$ cat config.mk
export PLATFORM = asap7
export DESIGN_NAME = img2col_pixel_feeder
export DESIGN_NICKNAME = d
export VERILOG_FILES = /design/src/rtl/img2col_pkg.sv /design/src/rtl/img2col_addr_gen.sv /design/src/rtl/img2col_pixel_feeder.sv
export SDC_FILE = /design/constraint.sdc
export NUM_CORES = 1
export LEC_CHECK = 0
export BUFFER_PORTS_ARGS = -buffer_cell BUFx2_ASAP7_75t_R
export CAP_MARGIN = 15
export CORE_MARGIN = 2
export CORE_UTILIZATION = 57
export CORNER = BC
export DETAILED_ROUTE_END_ITERATION = 10
export GPL_TIMING_DRIVEN = 0
export PLACE_DENSITY = 0.8
export SLEW_MARGIN = 10
export SYNTH_ARGS = -nofsm -noshare
export SYNTH_HDL_FRONTEND = slang
export SYNTH_SLANG_ARGS = --single-unit
export TNS_END_PERCENT = 10
$ cat constraint.sdc
# times in ps, capacitances in fF
create_clock -name clk -period 410 [get_ports clk]
set_clock_uncertainty 5 [all_clocks]
set_input_delay 0 -clock clk [delete_from_list [all_inputs] [get_ports clk]]
set_output_delay 0 -clock clk [all_outputs]
set_load 1 [all_outputs]
$ cat src/rtl/img2col_pkg.sv
// Shared parameters, state encoding and sideband tag for the img2col pixel path.
package img2col_pkg;

    localparam int IMG_W  = 32;
    localparam int IMG_H  = 32;
    localparam int K      = 5;
    localparam int N_PU   = 28;
    localparam int DATA_W = 8;
    localparam int ADDR_W = 10;

    typedef enum logic [1:0] {
        IDLE   = 2'd0,
        FILL   = 2'd1,
        STREAM = 2'd2,
        DONE   = 2'd3
    } feeder_state_t;

    typedef struct packed {
        logic [5:0] pu_sel;
        logic [2:0] slot;
        logic [2:0] col;
        logic [5:0] img_row;
    } pix_tag_t;

    // Constant-K modulo by repeated subtraction; 12 steps cover any 6-bit value.
    function automatic logic [2:0] mod_k(input logic [5:0] v);
        logic [5:0] r;
        r = v;
        for (int i = 0; i < 12; i++) begin
            if (r >= 6'(K)) r = r - 6'(K);
        end
        return r[2:0];
    endfunction

endpackage

$ cat src/rtl/img2col_addr_gen.sv
// Combinational tuple decode: image row, window slot, SRAM address and range flag.
module img2col_addr_gen
    import img2col_pkg::*;
(
    input  logic              working,
    input  logic [5:0]        round,
    input  logic [5:0]        pu1_add,
    input  logic [5:0]        pu_no,
    input  logic [5:0]        row_no,
    output logic [5:0]        img_row,
    output logic [2:0]        slot,
    output logic [ADDR_W-1:0] addr,
    output logic              in_range
);

    localparam int AW1 = ADDR_W + 1;

    // One extra row bit so a large round cannot wrap back into range.
    logic [6:0]     row_ext;
    logic [AW1-1:0] addr_ext;

    always_comb begin
        if (working) row_ext = {1'b0, round} + 7'(K - 1);
        else         row_ext = {1'b0, row_no};
        img_row  = row_ext[5:0];
        slot     = working ? mod_k(row_ext[5:0]) : row_no[2:0];
        addr_ext = AW1'(row_ext[5:0]) * AW1'(IMG_W) + AW1'(pu_no) + AW1'(pu1_add);
        addr     = addr_ext[ADDR_W-1:0];
        in_range = (row_ext < 7'(IMG_H)) && (pu_no < 6'(N_PU)) && (pu1_add < 6'(K));
    end

endmodule

$ cat src/rtl/img2col_pixel_feeder.sv
// Turns img2col index tuples into image-SRAM reads and aligned PU window writes.
//   state  | meaning
//   IDLE   | waiting for start, tuples ignored
//   FILL   | buffering phase, first K rows loaded into windows
//   STREAM | working phase, one new row per round
//   DONE   | last image row delivered, frame_done high
module img2col_pixel_feeder
    import img2col_pkg::*;
(
    input  logic              clk,
    input  logic              nrst,
    input  logic              start,
    input  logic              map_valid,
    input  logic              map_working,
    input  logic [5:0]        map_round,
    input  logic [5:0]        map_pu1_add,
    input  logic [5:0]        map_pu_no,
    input  logic [5:0]        map_row_no,
    output logic              img_rd_en,
    output logic [ADDR_W-1:0] img_rd_addr,
    input  logic [DATA_W-1:0] img_rd_data,
    output logic              pu_wr_en,
    output logic [5:0]        pu_sel,
    output logic [2:0]        pu_slot,
    output logic [2:0]        pu_col,
    output logic [DATA_W-1:0] pu_data,
    output logic              row_done,
    output logic [5:0]        row_idx,
    output logic              frame_done
);

    feeder_state_t     state, state_nxt;
    logic [5:0]        ag_row;
    logic [2:0]        ag_slot;
    logic [ADDR_W-1:0] ag_addr;
    logic              ag_in_range;
    pix_tag_t          tag1, tag2;
    logic              wr_q;
    logic              active, last_row, accept, issue;

    img2col_addr_gen u_addr_gen (
        .working  (map_working),
        .round    (map_round),
        .pu1_add  (map_pu1_add),
        .pu_no    (map_pu_no),
        .row_no   (map_row_no),
        .img_row  (ag_row),
        .slot     (ag_slot),
        .addr     (ag_addr),
        .in_range (ag_in_range)
    );

    assign active   = (state == FILL) || (state == STREAM);
    assign row_done = wr_q && (tag2.pu_sel == 6'(N_PU - 1)) && (tag2.col == 3'(K - 1));
    assign last_row = row_done && (tag2.img_row == 6'(IMG_H - 1)) && (state == STREAM);
    // The cycle that completes the frame refuses new tuples.
    assign accept   = map_valid && active && !last_row;
    assign issue    = accept && ag_in_range;

    always_comb begin
        state_nxt = state;
        case (state)
            IDLE:    if (start) state_nxt = FILL;
            FILL:    if (accept && map_working) state_nxt = STREAM;
            STREAM:  if (last_row) state_nxt = DONE;
            DONE:    if (start) state_nxt = FILL;
            default: state_nxt = IDLE;
        endcase
    end

    always_ff @(posedge clk or negedge nrst) begin
        if (!nrst) begin
            state       <= IDLE;
            img_rd_en   <= 1'b0;
            img_rd_addr <= '0;
            tag1        <= '0;
            wr_q        <= 1'b0;
            tag2        <= '0;
        end else begin
            state     <= state_nxt;
            img_rd_en <= issue;
            if (issue) begin
                img_rd_addr <= ag_addr;
                tag1        <= '{pu_sel: map_pu_no, slot: ag_slot,
                                 col: map_pu1_add[2:0], img_row: ag_row};
            end
            wr_q <= img_rd_en;
            if (img_rd_en) tag2 <= tag1;
        end
    end

    assign pu_wr_en   = wr_q;
    assign pu_sel     = tag2.pu_sel;
    assign pu_slot    = tag2.slot;
    assign pu_col     = tag2.col;
    assign pu_data    = wr_q ? img_rd_data : '0;
    assign row_idx    = row_done ? tag2.img_row : 6'd0;
    assign frame_done = (state == DONE);

endmodule

**After elaboration in Yosys (flattened, before gate mapping)**

Cells that the tools add are included.
Widths: inputs -> output; s select.

- Flip-flop bits (word level): 50
- Bits of input ports: 37
- Output and inout bits: 40

- Add/subtract/negate cells: 15
- Order comparisons: 15
- Equality and inequality tests: 9
- Muxes and demuxes: 20
- Reduce and logical (&&, ||, !) cells: 15

Operators with widths:

| cell | number |
|---|---|
| $ge 6x3->1 const B | 12 |
| $mux 6 | 12 |
| $sub 6x3->6 const B | 11 |
| $add 10x6->10 | 2 |
| $eq 6x5->1 const B | 2 |
| $logic_and 1x1->1 | 10 |
| $mux 8 | 1 |
| $add 6x3->7 const B | 1 |
| $lt 7x6->1 const B | 1 |
| $mux 7 | 1 |
| $lt 6x3->1 const B | 1 |
| $lt 6x5->1 const B | 1 |
| $mux 2 | 3 |
| $mux 3 | 2 |
| $pmux 2 s3 | 1 |
| $eq 2x2->1 const B | 2 |
| $ne 2x1->1 const B | 2 |
| $eq 3x3->1 const B | 1 |
| $reduce_and 3->1 | 1 |
| $sub 3x3->3 const B | 1 |
| $eq 2x1->1 const B | 1 |
| $logic_not 2->1 | 1 |
| $ne 2x2->1 const B | 1 |
| $reduce_or 2->1 | 1 |
| 2 further kinds | 2 |

**Logic depth before layout (Yosys ltp)**

Gate-level depths: netlist of run 1.

- Depth after elaboration: 27
- Mapped depth: 13
- Depth with buffers taken out: 13

**Modules after synthesis**

A second synthesis of run 1 with hierarchy kept.

- Cell total of the unflattened synthesis: 390
- Area total of the unflattened synthesis: 50.593 sq um

By module, submodules not included:

| module | instances | cells an instance | area an instance (sq um) | seq. area each (sq um) |
|---|---|---|---|---|
| img2col_pixel_feeder | 1 | 249 | 35.765 | 18.954 |
| img2col_addr_gen | 1 | 141 | 14.828 | 0.000 |

**Worst setup path before layout of run 1**

OpenSTA, ideal clock, no wires.

- Path kind: input to register
- From: in map_working
- To: reg img_rd_addr[9]
- Setup time: 14.6 ps
- Arrival time: 288.1 ps
- Setup slack: 102.3 ps
- Stages: 13
- Cell sequence: BUFx12f -> AND2x4 -> AOI21x1 -> INVx5 -> FAx1 -> OA21x2 -> OA21x2 -> OAI22x1 -> FAx1 -> OR3x1 -> XNOR2x2 -> NAND2x1 -> OA21x2

- Word-level cells in the longest chain between the ends: 5
- Elaborated cells on any way between the ends: 7
- Those cells by class: add/sub: 2; order compare: 1; mux: 1; reduce/logical: 3

RTL lines:

| item | line | text |
|---|---|---|
| from (decl) | img2col_pixel_feeder.sv:14 | `input logic map_working,` |
| $mux 7 (*) | img2col_addr_gen.sv:23 | `if (working) row_ext = {1'b0, round} + 7'(K - 1);` |
| via ag_row[0] | img2col_pixel_feeder.sv:33 | `logic [5:0] ag_row;` |
| parallel branches: the longest is 4 deep, another holds $add 10x6->10 | n/a |  |
| to (signal assigned) | img2col_pixel_feeder.sv:83 | `img_rd_addr <= ag_addr;` |
| to (decl) | img2col_pixel_feeder.sv:20 | `output logic [ADDR_W-1:0] img_rd_addr,` |

Mark *: on every way through the listed nets, which the timed path passes.
A chain may end at the register's enable or synchronous reset.

**Worst setup path after layout of run 1**

Same ends and word-level chain as after synthesis.

==> flow_summary_export.csv, run 1 <==
group,metric,value,unit
synthesis,synth_top_area_cell,"DFFASRHQNx1",
die,dieArea,183,um2
final_layout,area.growth.synth_to_final,26.0,%
cts,post_cts_resize_count,0,
global_routing,grt_max_degree,45,
sta,fin_ws,95.3,ps
detailed_routing,via_per_inst,6.47,
min_path,holdCritPathClass,"primary input to flip-flop",
power,irDropWorstVdd,3810,uV
detailed_routing,dr.pass1.iters,4,
power,p_clk_frac,0.136,
global_routing,gr-usage-all-layers,0.0770,
synthesis,ys_top_cells_by_area,"DFFASRHQNx1 37%, OA21x2 6.9%, NAND2x1 6.6%",
global_routing,m2_usage,0.171,
synthesis,avgSynthCellArea,0.132,um2
sta,rsz0062_at_grt,"no",
detailed_routing,wl,1160,um
die,die_h,13.5,um
cts,clk_latency,43,ps
global_routing,grtUsagem3,0.155,
global_routing,use_m4,0.0312,
cts,clock-root-buffer,"BUFx2",
status,status,"finished clean",
setup_path,cp_slowest_stage_delay,76,ps
global_routing,busiest_layer,"M2",
power,totalPowerFinal,726,uW
global_routing,grt_pass1_wl,1870,um
die,rows,34,
detailed_routing,drc,0,
cts,cts_sinks,50,
run,drv_cap,0,
power,p_seq_frac,0.411,
synthesis,synth_cell_type_count,41,
detailed_routing,dr_total_vias,4093,
detailed_routing,routedWlPerCell,1.83,um
sta,fin_crit_sh,0.768,
sta,slew_headroom,0.506,
final_layout,n_antenna_cell,0,
global_routing,first_global_vias,3806,
setup_path,cpMostUsedCell,"OA21x2",
setup_path,criticalPathCategory,"primary input to flip-flop",
synthesis,ys_seq_elements,50,
cts,cts.path.max_buffers,2,
place,io_buffers,74,
power,power_density,11200,mW/mm2
setup_path,crit_path_start_kind,"primary input",
power,power.internal,476,uW
synthesis,netlist_area,51.6,um2
setup_path,endpoint_kind,"flip-flop",
power,p_comb_frac,0.453,
sta,drv_slew,0,
sta,finalSetupViolCount,0,
place,hpwl,892,um
synthesis,ys_warn_count,1,
sta,period_minus_slack,315,ps
sta,hold_viol_final,0,
sta,fmax,3180,MHz
setup_path,cp_max_fo,10,
cts,htreeDepth,2,
place,dp_cells,582,
die,coreArea,86.8,um2
synthesis,ys_seq_area_frac,0.368,
setup_path,crit_family,"compound AO/OA/AOI/OAI gates",
sta,setup_tns,0,ps
die,ios,77,
detailed_routing,first_iter_violations,107,
power,swShare,0.343,
place,place_ws,72.7,ps
synthesis,syn_inst,391,
die,dieWidth,13.5,um
die,initial_utilization,0.594,
cts,cts_tree,"built",
power,power.leakage,37.4,nW
sta,worstMarginPinSlew,158,ps
setup_path,path_cells,"BUFx2 -> BUFx12f -> AND2x4 -> AOI21x1 -> INVx5 -> FAx1 -> OA21x2 -> OA21x2 -> OAI22x1 -> FAx1 -> OR3x1 -> XNOR2x2 -> NAND2x1 -> OA21x2",
place,place_congestion,0.547,
global_routing,overflow,0,
setup_path,worstPathArrival,338,ps
final_layout,nets,605,
synthesis,synth_top_area_frac,0.368,
final_layout,post-route-util,0.749,
cts,clk_pin_slew_worst_paths,35,ps
setup_path,required,434,ps
power,p_sw,249,uW
setup_path,cpMaxStageDelayCell,"FAx1",
setup_path,cp_num_buf_inv,3,
final_layout,layout-drive-gt1-share,0.453,
cts,cts-buffers-inserted,5,
final_layout,fin_cells,633,
detailed_routing,drtAntennaViolNets,0,
==> area by class of cell <==
cell class | instances | area (um2)
Tap cell | 68 | 1.98
Inverter | 41 | 1.94
Sequential cell | 50 | 19.0
Timing Repair Buffer | 117 | 8.53
Multi-Input combinational cell | 266 | 27.6
Fill cell | 455 | 21.8
Tie cell | 50 | 2.19
Clock buffer | 6 | 0.598
Buffer | 33 | 3.00
Clock inverter | 2 | 0.175
==> placed cells by master, fill, tap and decap left out, drive strengths merged, types with 10 or more instances in the layout <==
| cell type | synthesis | layout |
|---|---|---|
| AND2 | 33 | 33 |
| AND3 | 17 | 17 |
| AO21 | 31 | 31 |
| AOI21 | 12 | 12 |
| BUF | 33 | 156 |
| DFFASRHQN | 50 | 50 |
| INV | 41 | 43 |
| NAND2 | 39 | 39 |
| NOR2 | 23 | 23 |
| OA21 | 35 | 35 |
| OR3 | 14 | 14 |
| OR4 | 10 | 10 |
| TIEHI | 1 | 50 |
| XNOR2 | 11 | 11 |
==> synth_stat cells (all sizes together) <==
cell type,number
DFFASRHQN,50
INV,41
NAND2,39
OA21,35
AND2,33
BUF,33
AO21,31
NOR2,23
AND3,17
OR3,14
AOI21,12
XNOR2,11
OR4,10
AND4,5
AO32,5
XOR2,5
FA,4
AOI22,3
OAI21,3
AO221,2
AO22,2
AOI211,2
MAJ,2
OA211,2
OR5,2
AO211,1
AO31,1
OAI22,1
OR2,1
TIEHI,1
==> worst paths after layout <==
path | cells after the start | slack (ps) | to | startpoint
worst max-delay path | 14 | 95 | img_rd_addr[9]$_DFFE_PN0P_ | map_working
worst min-delay path | 6 | 1 | img_rd_addr[6]$_DFFE_PN0P_ | map_pu1_add[4]
worst max register to register | 10 | 138 | tag1[13]$_DFFE_PN0P_ | tag2[2]$_DFFE_PN0P_
worst min register to register | 1 | 32 | tag2[2]$_DFFE_PN0P_ | tag1[2]$_DFFE_PN0P_
max in group asynchronous | 6 | 328 | img_rd_en$_DFF_PN0_ | nrst
min in group asynchronous | 6 | 4 | tag1[3]$_DFFE_PN0P_ | nrst
==> flip-flops by register name, indices dropped and copies added (netlist names) <==
signal and cells:
tag1 18, img_rd_addr 10, pu_sel 6, tag2 6, pu_col 3, pu_slot 3
state 2, img_rd_en 1, pu_wr_en 1
==> per-stage QoR <==
step	area [um2]	hold WS, ps
after global routing	65.0	0.0567
final	65.0	0.951
after floorplan	53.7	-21.9
after global placement	61.1	3.70
after CTS	65.0	0.144
after detailed placement	61.1	4.01
==> power groups by stage <==
stage	Sequential [mW]	Combinational (mW)	Clock [mW]
floorplan	0.296	0.238	0
global placement	0.302	0.302	0
detailed placement	0.303	0.306	0
CTS	0.297	0.329	0.100
global route	0.301	0.344	0.106
finish	0.298	0.329	0.0990
==> cells by family (layout without fill, tap and decap cells) <==
group	count (synthesis)	in the layout	synth area share
buf+inv	74	199	0.0959
flops	50	50	0.368
other cells	1	50	0.000848
simple gates	144	144	0.255
xor+xnor	16	16	0.0498
fa+ha+maj	6	6	0.0209
compound gates	100	100	0.210
==> repair_timing <==
action,in CTS,in global routing
setup endpoints to repair,0,0
hold endpoints to repair,68,0
setup buffers,0,0
hold buffers,43,0
==> worst reg2reg max path: stages (launching register included) <==
cell and delay (ps):
DFFASRHQNx1 53, OR4x1 30, OR5x1 33, OR4x1 32
NAND2x1 14, OR3x4 22, INVx4 9, BUFx3 23
NOR2x1 13, AO21x1 13, BUFx2 13
==> metal layers <==
layer	share of wire	wire, um
M7	0	0
M6	0	0
M5	0.025	29
M4	0.13	146
M3	0.48	557
M2	0.37	422
Note: power is estimated with default switching activity, not from simulation.
==> run 2: changes to the inputs <==
--- a/config.mk
+++ b/config.mk
@@ -5,14 +5,15 @@
 export SDC_FILE = /design/constraint.sdc
 export NUM_CORES = 1
 export LEC_CHECK = 0
+export ABC_AREA = 1
 export BUFFER_PORTS_ARGS = -buffer_cell BUFx2_ASAP7_75t_R
 export CAP_MARGIN = 15
 export CORE_MARGIN = 2
-export CORE_UTILIZATION = 57
+export CORE_UTILIZATION = 54
 export CORNER = BC
 export DETAILED_ROUTE_END_ITERATION = 10
 export GPL_TIMING_DRIVEN = 0
-export PLACE_DENSITY = 0.8
+export PLACE_DENSITY = 0.77
 export SLEW_MARGIN = 10
 export SYNTH_ARGS = -nofsm -noshare
 export SYNTH_HDL_FRONTEND = slang
==> constraint.sdc (replaced) <==
# times in ps, capacitances in fF
create_clock -name clk -period 287 [get_ports clk]
set_clock_uncertainty 5 [all_clocks]
set_input_delay 0 -clock clk [delete_from_list [all_inputs] [get_ports clk]]
set_output_delay 0 -clock clk [all_outputs]
set_load 1 [all_outputs]
==> run 2 against run 1 <==
Net effect:
- largest cell class unchanged
- hold slack improved by 0.17 ps
- critical endpoint is now tag1[9]$_DFFE_PN0P_
- global-route usage increased by 0.20 points
- critical path depth increased by 30
- setup slack got worse by 510 ps
- via count increased by 51%
- the run now ends with negative setup slack unresolved
==> flow_summary_export.csv, run 2 <==
group,metric,value,unit
synthesis,synth_xor_xnor_area_share,0.0717,
setup_path,r2r_cells,13,
synthesis,synth_comb_area_leader,"simple AND/OR/NAND/NOR gates",
global_routing,gr-usage-all-layers,0.0790,
cts,clk_latency,44,ps
sta,worstMarginPinSlew,114,ps
global_routing,overflow,0,
setup_path,cpMaxStageDelayCell,"XOR2x2",
place,dpl_cell_area,84.6,um2
synthesis,synth_adder_area_share,0.0110,
synthesis,synth_common_cells,"99 x NOR2x1, 97 x INVx1, 60 x NAND2x1",
setup_path,r2r-end,"tag1[10]$_DFFE_PN0P_",
cts,cts_tree,"built",
cts,htreeDepth,2,
setup_path,crit_family,"compound AO/OA/AOI/OAI gates",
sta,finalSetupViolCount,21,
final_layout,num-fill-cells,616,
die,dieArea,247,um2
setup_path,worstPathArrival,723,ps
detailed_routing,drc,0,
global_routing,first_global_vias,5746,
sta,period_minus_slack,697,ps
die,die_h,15.7,um
final_layout,area.growth.synth_to_final,35.2,%
setup_path,cp_max_fo,6,
synthesis,synth_ff_type,"DFFASRHQNx1",
setup_path,crit_start,"map_working",
detailed_routing,wl,1690,um
synthesis,ys_warn_count,1,
final_layout,layout.cells.most_common,"BUFx2",
sta,fin_ws,-410,ps
die,dieWidth,15.7,um
detailed_routing,wl_m4,163,um
final_layout,regArea,19.0,um2
detailed_routing,drtAntennaViolNets,0,
synthesis,yosysMostFrequentCell,"NOR2x1",
synthesis,synth_simple_gate_area_frac,0.323,
synthesis,syn_inst,627,
setup_path,path_depth,44,
cts,clock-root-buffer,"BUFx4",
run,drv_cap,0,
sta,hold_viol_final,0,
detailed_routing,dr_total_vias,6181,
place,place_ws,-549,ps
sta,drv_slew,0,
synthesis,synth_top_area_cell,"DFFASRHQNx1",
final_layout,top_register,"tag1",
status,status,"finished, violations left",
die,initial_utilization,0.562,
setup_path,required,312,ps
sta,setup_tns,-1419,ps
place,io_buffers,76,
final_layout,multi_input_area,49.9,um2
setup_path,endpoint,"tag1[9]$_DFFE_PN0P_",
die,ios,77,
cts,cts-buffers-inserted,5,
setup_path,crit_path_start_kind,"primary input",
place,hpwl,1200,um
sta,rsz0062_at_grt,"yes",
detailed_routing,dr_wl_m3,894,um
final_layout,layout-drive-gt1-share,0.420,
die,coreArea,132,um2
final_layout,design_area,100,um2
cts,cts.path.max_buffers,2,
sta,fin_crit_sh,2.43,
setup_path,r2r_start,"pu_sel[3]$_DFFE_PN0P_",
global_routing,grt_max_degree,35,
final_layout,nets,944,
global_routing,grt_pass1_wl,2650,um
final_layout,final_cell_mix,"134 x BUFx2, 92 x NOR2x1, 89 x BUFx3",
detailed_routing,first_iter_violations,81,
setup_path,criticalPathCategory,"primary input to flip-flop",
setup_path,endpoint_kind,"flip-flop",
synthesis,ys_seq_area_frac,0.256,
setup_path,cp_num_buf_inv,10,
place,place_congestion,0.561,
setup_path,r2r_slack,-16,ps
min_path,holdCritPathClass,"primary input to flip-flop",
setup_path,cpMostUsedCell,"AOI21x1",
final_layout,largestRegisters,"tag1: 18 flops, img_rd_addr: 10 flops",
synthesis,avgSynthCellArea,0.118,um2
synthesis,synth_top_area_frac,0.256,
final_layout,n_antenna_cell,0,
synthesis,ys_top_cells_by_area,"DFFASRHQNx1 26%, NOR2x1 12%, AOI21x1 7.6%",
final_layout,largest_reg_flops,18,
synthesis,synth_compound_area_frac,0.248,
status,violations,"negative setup slack",
detailed_routing,routedWlPerCell,1.71,um
sta,slew_headroom,0.645,
detailed_routing,dr.pass1.iters,2,
synthesis,ys_async_sr_fraction,1.00,
setup_path,cp_slowest_stage_delay,37,ps
cts,clk_pin_slew_worst_paths,21,ps
sta,fmax,1430,MHz
synthesis,netlist_area,74.0,um2
synthesis,synth_cell_type_count,37,
die,rows,42,
synthesis,ys_seq_elements,50,
detailed_routing,via_per_inst,6.26,
detailed_routing,wl_m2,601,um
cts,cts_sinks,50,
## run 2: layout make-up
class / instances / share of cell area
Buffer: 22 / 0.0216
Clock buffer: 6 / 0.00744
Clock inverter: 1 / 0.00102
Inverter: 105 / 0.0496
Multi-Input combinational cell: 449 / 0.499
Sequential cell: 50 / 0.190
Tap cell: 84 / 0.0245
Tie cell: 50 / 0.0219
Timing Repair Buffer: 220 / 0.185
## run 2: metrics by stage
stage / instances / util / hold slack (ps)
after floorplan: 676 / - / -21.9
final: 987 / 0.760 / 1.12
after global placement: 836 / 0.643 / 12.7
after global routing: 987 / 0.760 / 0.438
after CTS: 957 / 0.735 / 1.02
after detailed placement: 836 / 0.643 / 12.9
## run 2: timing repair
item	4_1_cts	5_1_grt
pin swaps	71	63
hold buffers	43	0
setup buffers	71	31
endpoints found under the setup margin	31	28
hold endpoints to repair	73	0
resized for setup	31	13
## run 2: worst min-delay path by stage
stage / cells after the start / startpoint / slack [ps] / end
floorplan: 0 / nrst / -22 / img_rd_addr[0]$_DFFE_PN0P_
global placement: 2 / map_pu_no[0] / 13 / tag1[12]$_DFFE_PN0P_
detailed placement: 2 / map_pu_no[0] / 13 / tag1[12]$_DFFE_PN0P_
CTS: 5 / map_pu_no[0] / 1 / tag1[12]$_DFFE_PN0P_
global route: 5 / map_pu_no[0] / 0.4 / tag1[12]$_DFFE_PN0P_
finish: 5 / map_pu_no[0] / 1 / tag1[12]$_DFFE_PN0P_
## run 2: metal layers
metal  GRT usage  part of all wire
M4        0.0149             0.097
M3         0.175              0.53
M6             0                 0
M5        0.0116             0.016
M2         0.176              0.36
M7             0                 0
## run 2: worst register-to-register path: cells and delay by family, from the launching register on
family                 cells  stage delay, ps
AND/OR/NAND/NOR            8             175
buffers and inverters      4              60
AO/OA/AOI/OAI              1               9
flip-flops                 1              41
## run 2: cell families after synthesis
family | after synthesis
other | 1
adders and majority gates | 4
DFF | 50
xor gates and xnor gates | 33
AOI/OAI and AO/OA | 167
buffers and inverters | 127
and+or+nand+nor | 245
Power of run 2 is not shown: default switching activity piles up to over one toggle a cycle in this logic, so the estimate is an artifact.
==> run 3: changes to the inputs <==
--- a/config.mk
+++ b/config.mk
@@ -14,6 +14,7 @@
 export DETAILED_ROUTE_END_ITERATION = 10
 export GPL_TIMING_DRIVEN = 0
 export PLACE_DENSITY = 0.77
+export RECOVER_POWER = 25
 export SLEW_MARGIN = 10
 export SYNTH_ARGS = -nofsm -noshare
 export SYNTH_HDL_FRONTEND = slang
==> constraint.sdc (replaced) <==
# times in ps, capacitances in fF
create_clock -name clk -period 595 [get_ports clk]
set_clock_uncertainty 5 [all_clocks]
set_input_delay 0 -clock clk [delete_from_list [all_inputs] [get_ports clk]]
set_output_delay 0 -clock clk [all_outputs]
set_load 1 [all_outputs]
==> run 3 against run 2 <==
Net effect:
- the run ends with negative hold slack, negative setup slack unresolved
- hold slack worse by 20 ps
- setup slack better by 310 ps
- sequential share of layout area up 0.18 points
- flip-flop and latch count unchanged
- die area unchanged
- first-iteration DRC count down 21%
- routed wire length up 0.30%
- via count down 0.49%
- critical path depth down 1
==> flow_summary_export.csv, run 3 (synthesis gave the netlist of run 2 again) <==
group,metric,value,unit
die,dieWidth,15.7,um
sta,hold_viol_final,11,
final_layout,area.growth.synth_to_final,33.9,%
place,io_buffers,76,
final_layout,largestRegisters,"tag1: 18 flops, img_rd_addr: 10 flops",
place,place_congestion,0.553,
sta,fin_ws,-103,ps
cts,clk_pin_slew_worst_paths,21,ps
status,status,"finished, violations left",
setup_path,cp_max_fo,6,
min_path,min_from,"map_working",
sta,period_minus_slack,698,ps
final_layout,layout-drive-gt1-share,0.414,
die,coreArea,132,um2
global_routing,grt_pass1_wl,2710,um
sta,fmax,1430,MHz
die,die_h,15.7,um
detailed_routing,via_per_inst,6.26,
min_path,holdCritPathClass,"primary input to flip-flop",
final_layout,layout.cells.most_common,"BUFx2",
die,rows,42,
detailed_routing,drc,0,
setup_path,criticalPathCategory,"primary input to flip-flop",
sta,slew_headroom,0.459,
sta,rsz0062_at_grt,"yes",
setup_path,worstPathArrival,724,ps
global_routing,gr-usage-all-layers,0.0804,
setup_path,cp_slowest_stage_delay,33,ps
final_layout,n_antenna_cell,0,
setup_path,r2r_start,"pu_sel[3]$_DFFE_PN0P_",
setup_path,r2r_cells,14,
cts,cts_hold_buf,34,
cts,cts-buffers-inserted,5,
detailed_routing,routedWlPerCell,1.72,um
cts,cts_sinks,50,
sta,finalSetupViolCount,3,
detailed_routing,dr.pass1.iters,3,
min_path,min_to,"tag1[9]$_DFFE_PN0P_",
setup_path,cp_num_buf_inv,8,
setup_path,endpoint_kind,"flip-flop",
setup_path,crit_family,"compound AO/OA/AOI/OAI gates",
global_routing,grt_max_degree,51,
setup_path,cpMostUsedCell,"AOI21x1",
status,violations,"negative hold slack, negative setup slack",
min_path,hold_depth,5,
final_layout,nets,938,
cts,cts.path.max_buffers,2,
die,initial_utilization,0.562,
final_layout,num-fill-cells,623,
detailed_routing,dr_total_vias,6151,
cts,htreeDepth,2,
cts,clock-root-buffer,"BUFx4",
sta,worstMarginPinSlew,173,ps
final_layout,largest_reg_flops,18,
die,dieArea,247,um2
sta,finalHoldWorstSlack,-18.6,ps
setup_path,required,620,ps
global_routing,first_global_vias,5805,
place,hpwl,1200,um
detailed_routing,first_iter_violations,64,
setup_path,cpMaxStageDelayCell,"XOR2x2",
final_layout,final_cell_mix,"129 x BUFx2, 96 x BUFx3, 93 x NOR2x1",
sta,setup_tns,-303,ps
sta,drv_slew,0,
die,ios,77,
detailed_routing,wl,1690,um
final_layout,top_register,"tag1",
setup_path,r2r_slack,218,ps
setup_path,r2r-end,"tag1[10]$_DFFE_PN0P_",
detailed_routing,drtAntennaViolNets,0,
sta,fin_crit_sh,1.17,
cts,cts_tree,"built",
run,drv_cap,0,
cts,clk_latency,44,ps
global_routing,overflow,0,
setup_path,crit_path_start_kind,"primary input",
run 3: how the worst max path moves through the flow:
stage | from | to | slack (ps) | cells after the start
CTS | map_working | tag1[9]$_DFFE_PN0P_ | -91 | 45
global route | map_working | tag1[11]$_DFFE_PN0P_ | -126 | 45
global placement | map_working | tag1[9]$_DFFE_PN0P_ | -234 | 42
floorplan | map_working | tag1[9]$_DFFE_PN0P_ | -155 | 39
detailed placement | map_working | tag1[9]$_DFFE_PN0P_ | -243 | 42
finish | map_working | tag1[9]$_DFFE_PN0P_ | -103 | 43
run 3: area by class of cell:
class / instances / area [um2] / share of cell area
timing repair buffer: 214 / 18.0 / 0.181
tie: 50 / 2.19 / 0.0221
multi-input combinational: 449 / 49.9 / 0.504
inverter: 105 / 4.91 / 0.0496
tap: 84 / 2.45 / 0.0247
clock inverter: 2 / 0.204 / 0.00206
buffer: 22 / 1.79 / 0.0181
clock buffer: 6 / 0.685 / 0.00692
sequential: 50 / 19.0 / 0.191
run 3: timing repair:
item,in CTS,in global routing
hold endpoints to repair,69,2
resized for setup,19,9
endpoints found under the setup margin,3,3
pin swaps,74,63
setup buffers,81,23
run 3: tightest hold or removal path, delay by kind of cell:
kind                   cells  cell delay [ps]
buffers and inverters      2               19
AOI/OAI and AO/OA          2               12
and+or+nand+nor            1               10
run 3: stage by stage:
stage | area, um2 | instances | worst slack, ps | utilization | hold WS, ps
2_1_floorplan | 76.6 | 676 | -155 | - | -21.9
3_3_place_gp | 84.6 | 836 | -234 | 0.643 | 12.4
3_5_place_dp | 84.6 | 836 | -243 | 0.643 | 12.7
4_1_cts | 96.4 | 959 | -91.1 | 0.732 | -20.0
5_1_grt | 99.1 | 982 | -126 | 0.752 | -17.9
6_report | 99.1 | 982 | -103 | 0.752 | -18.6
run 3: routing by layer:
| metal | share of wire | global-route usage | up-vias | wire length [um] |
|---|---|---|---|---|
| M3 | 0.51 | 0.168 | 341 | 863 |
| M6 | 0 | 0 | 0 | 0 |
| M4 | 0.094 | 0.0186 | 34 | 159 |
| M5 | 0.026 | 0.0164 | 0 | 44 |
| M7 | 0 | 0 | - | 0 |
| M2 | 0.37 | 0.185 | 3318 | 623 |
| M1 | - | - | 2458 | - |
Power of run 3 is left out for the same reason.
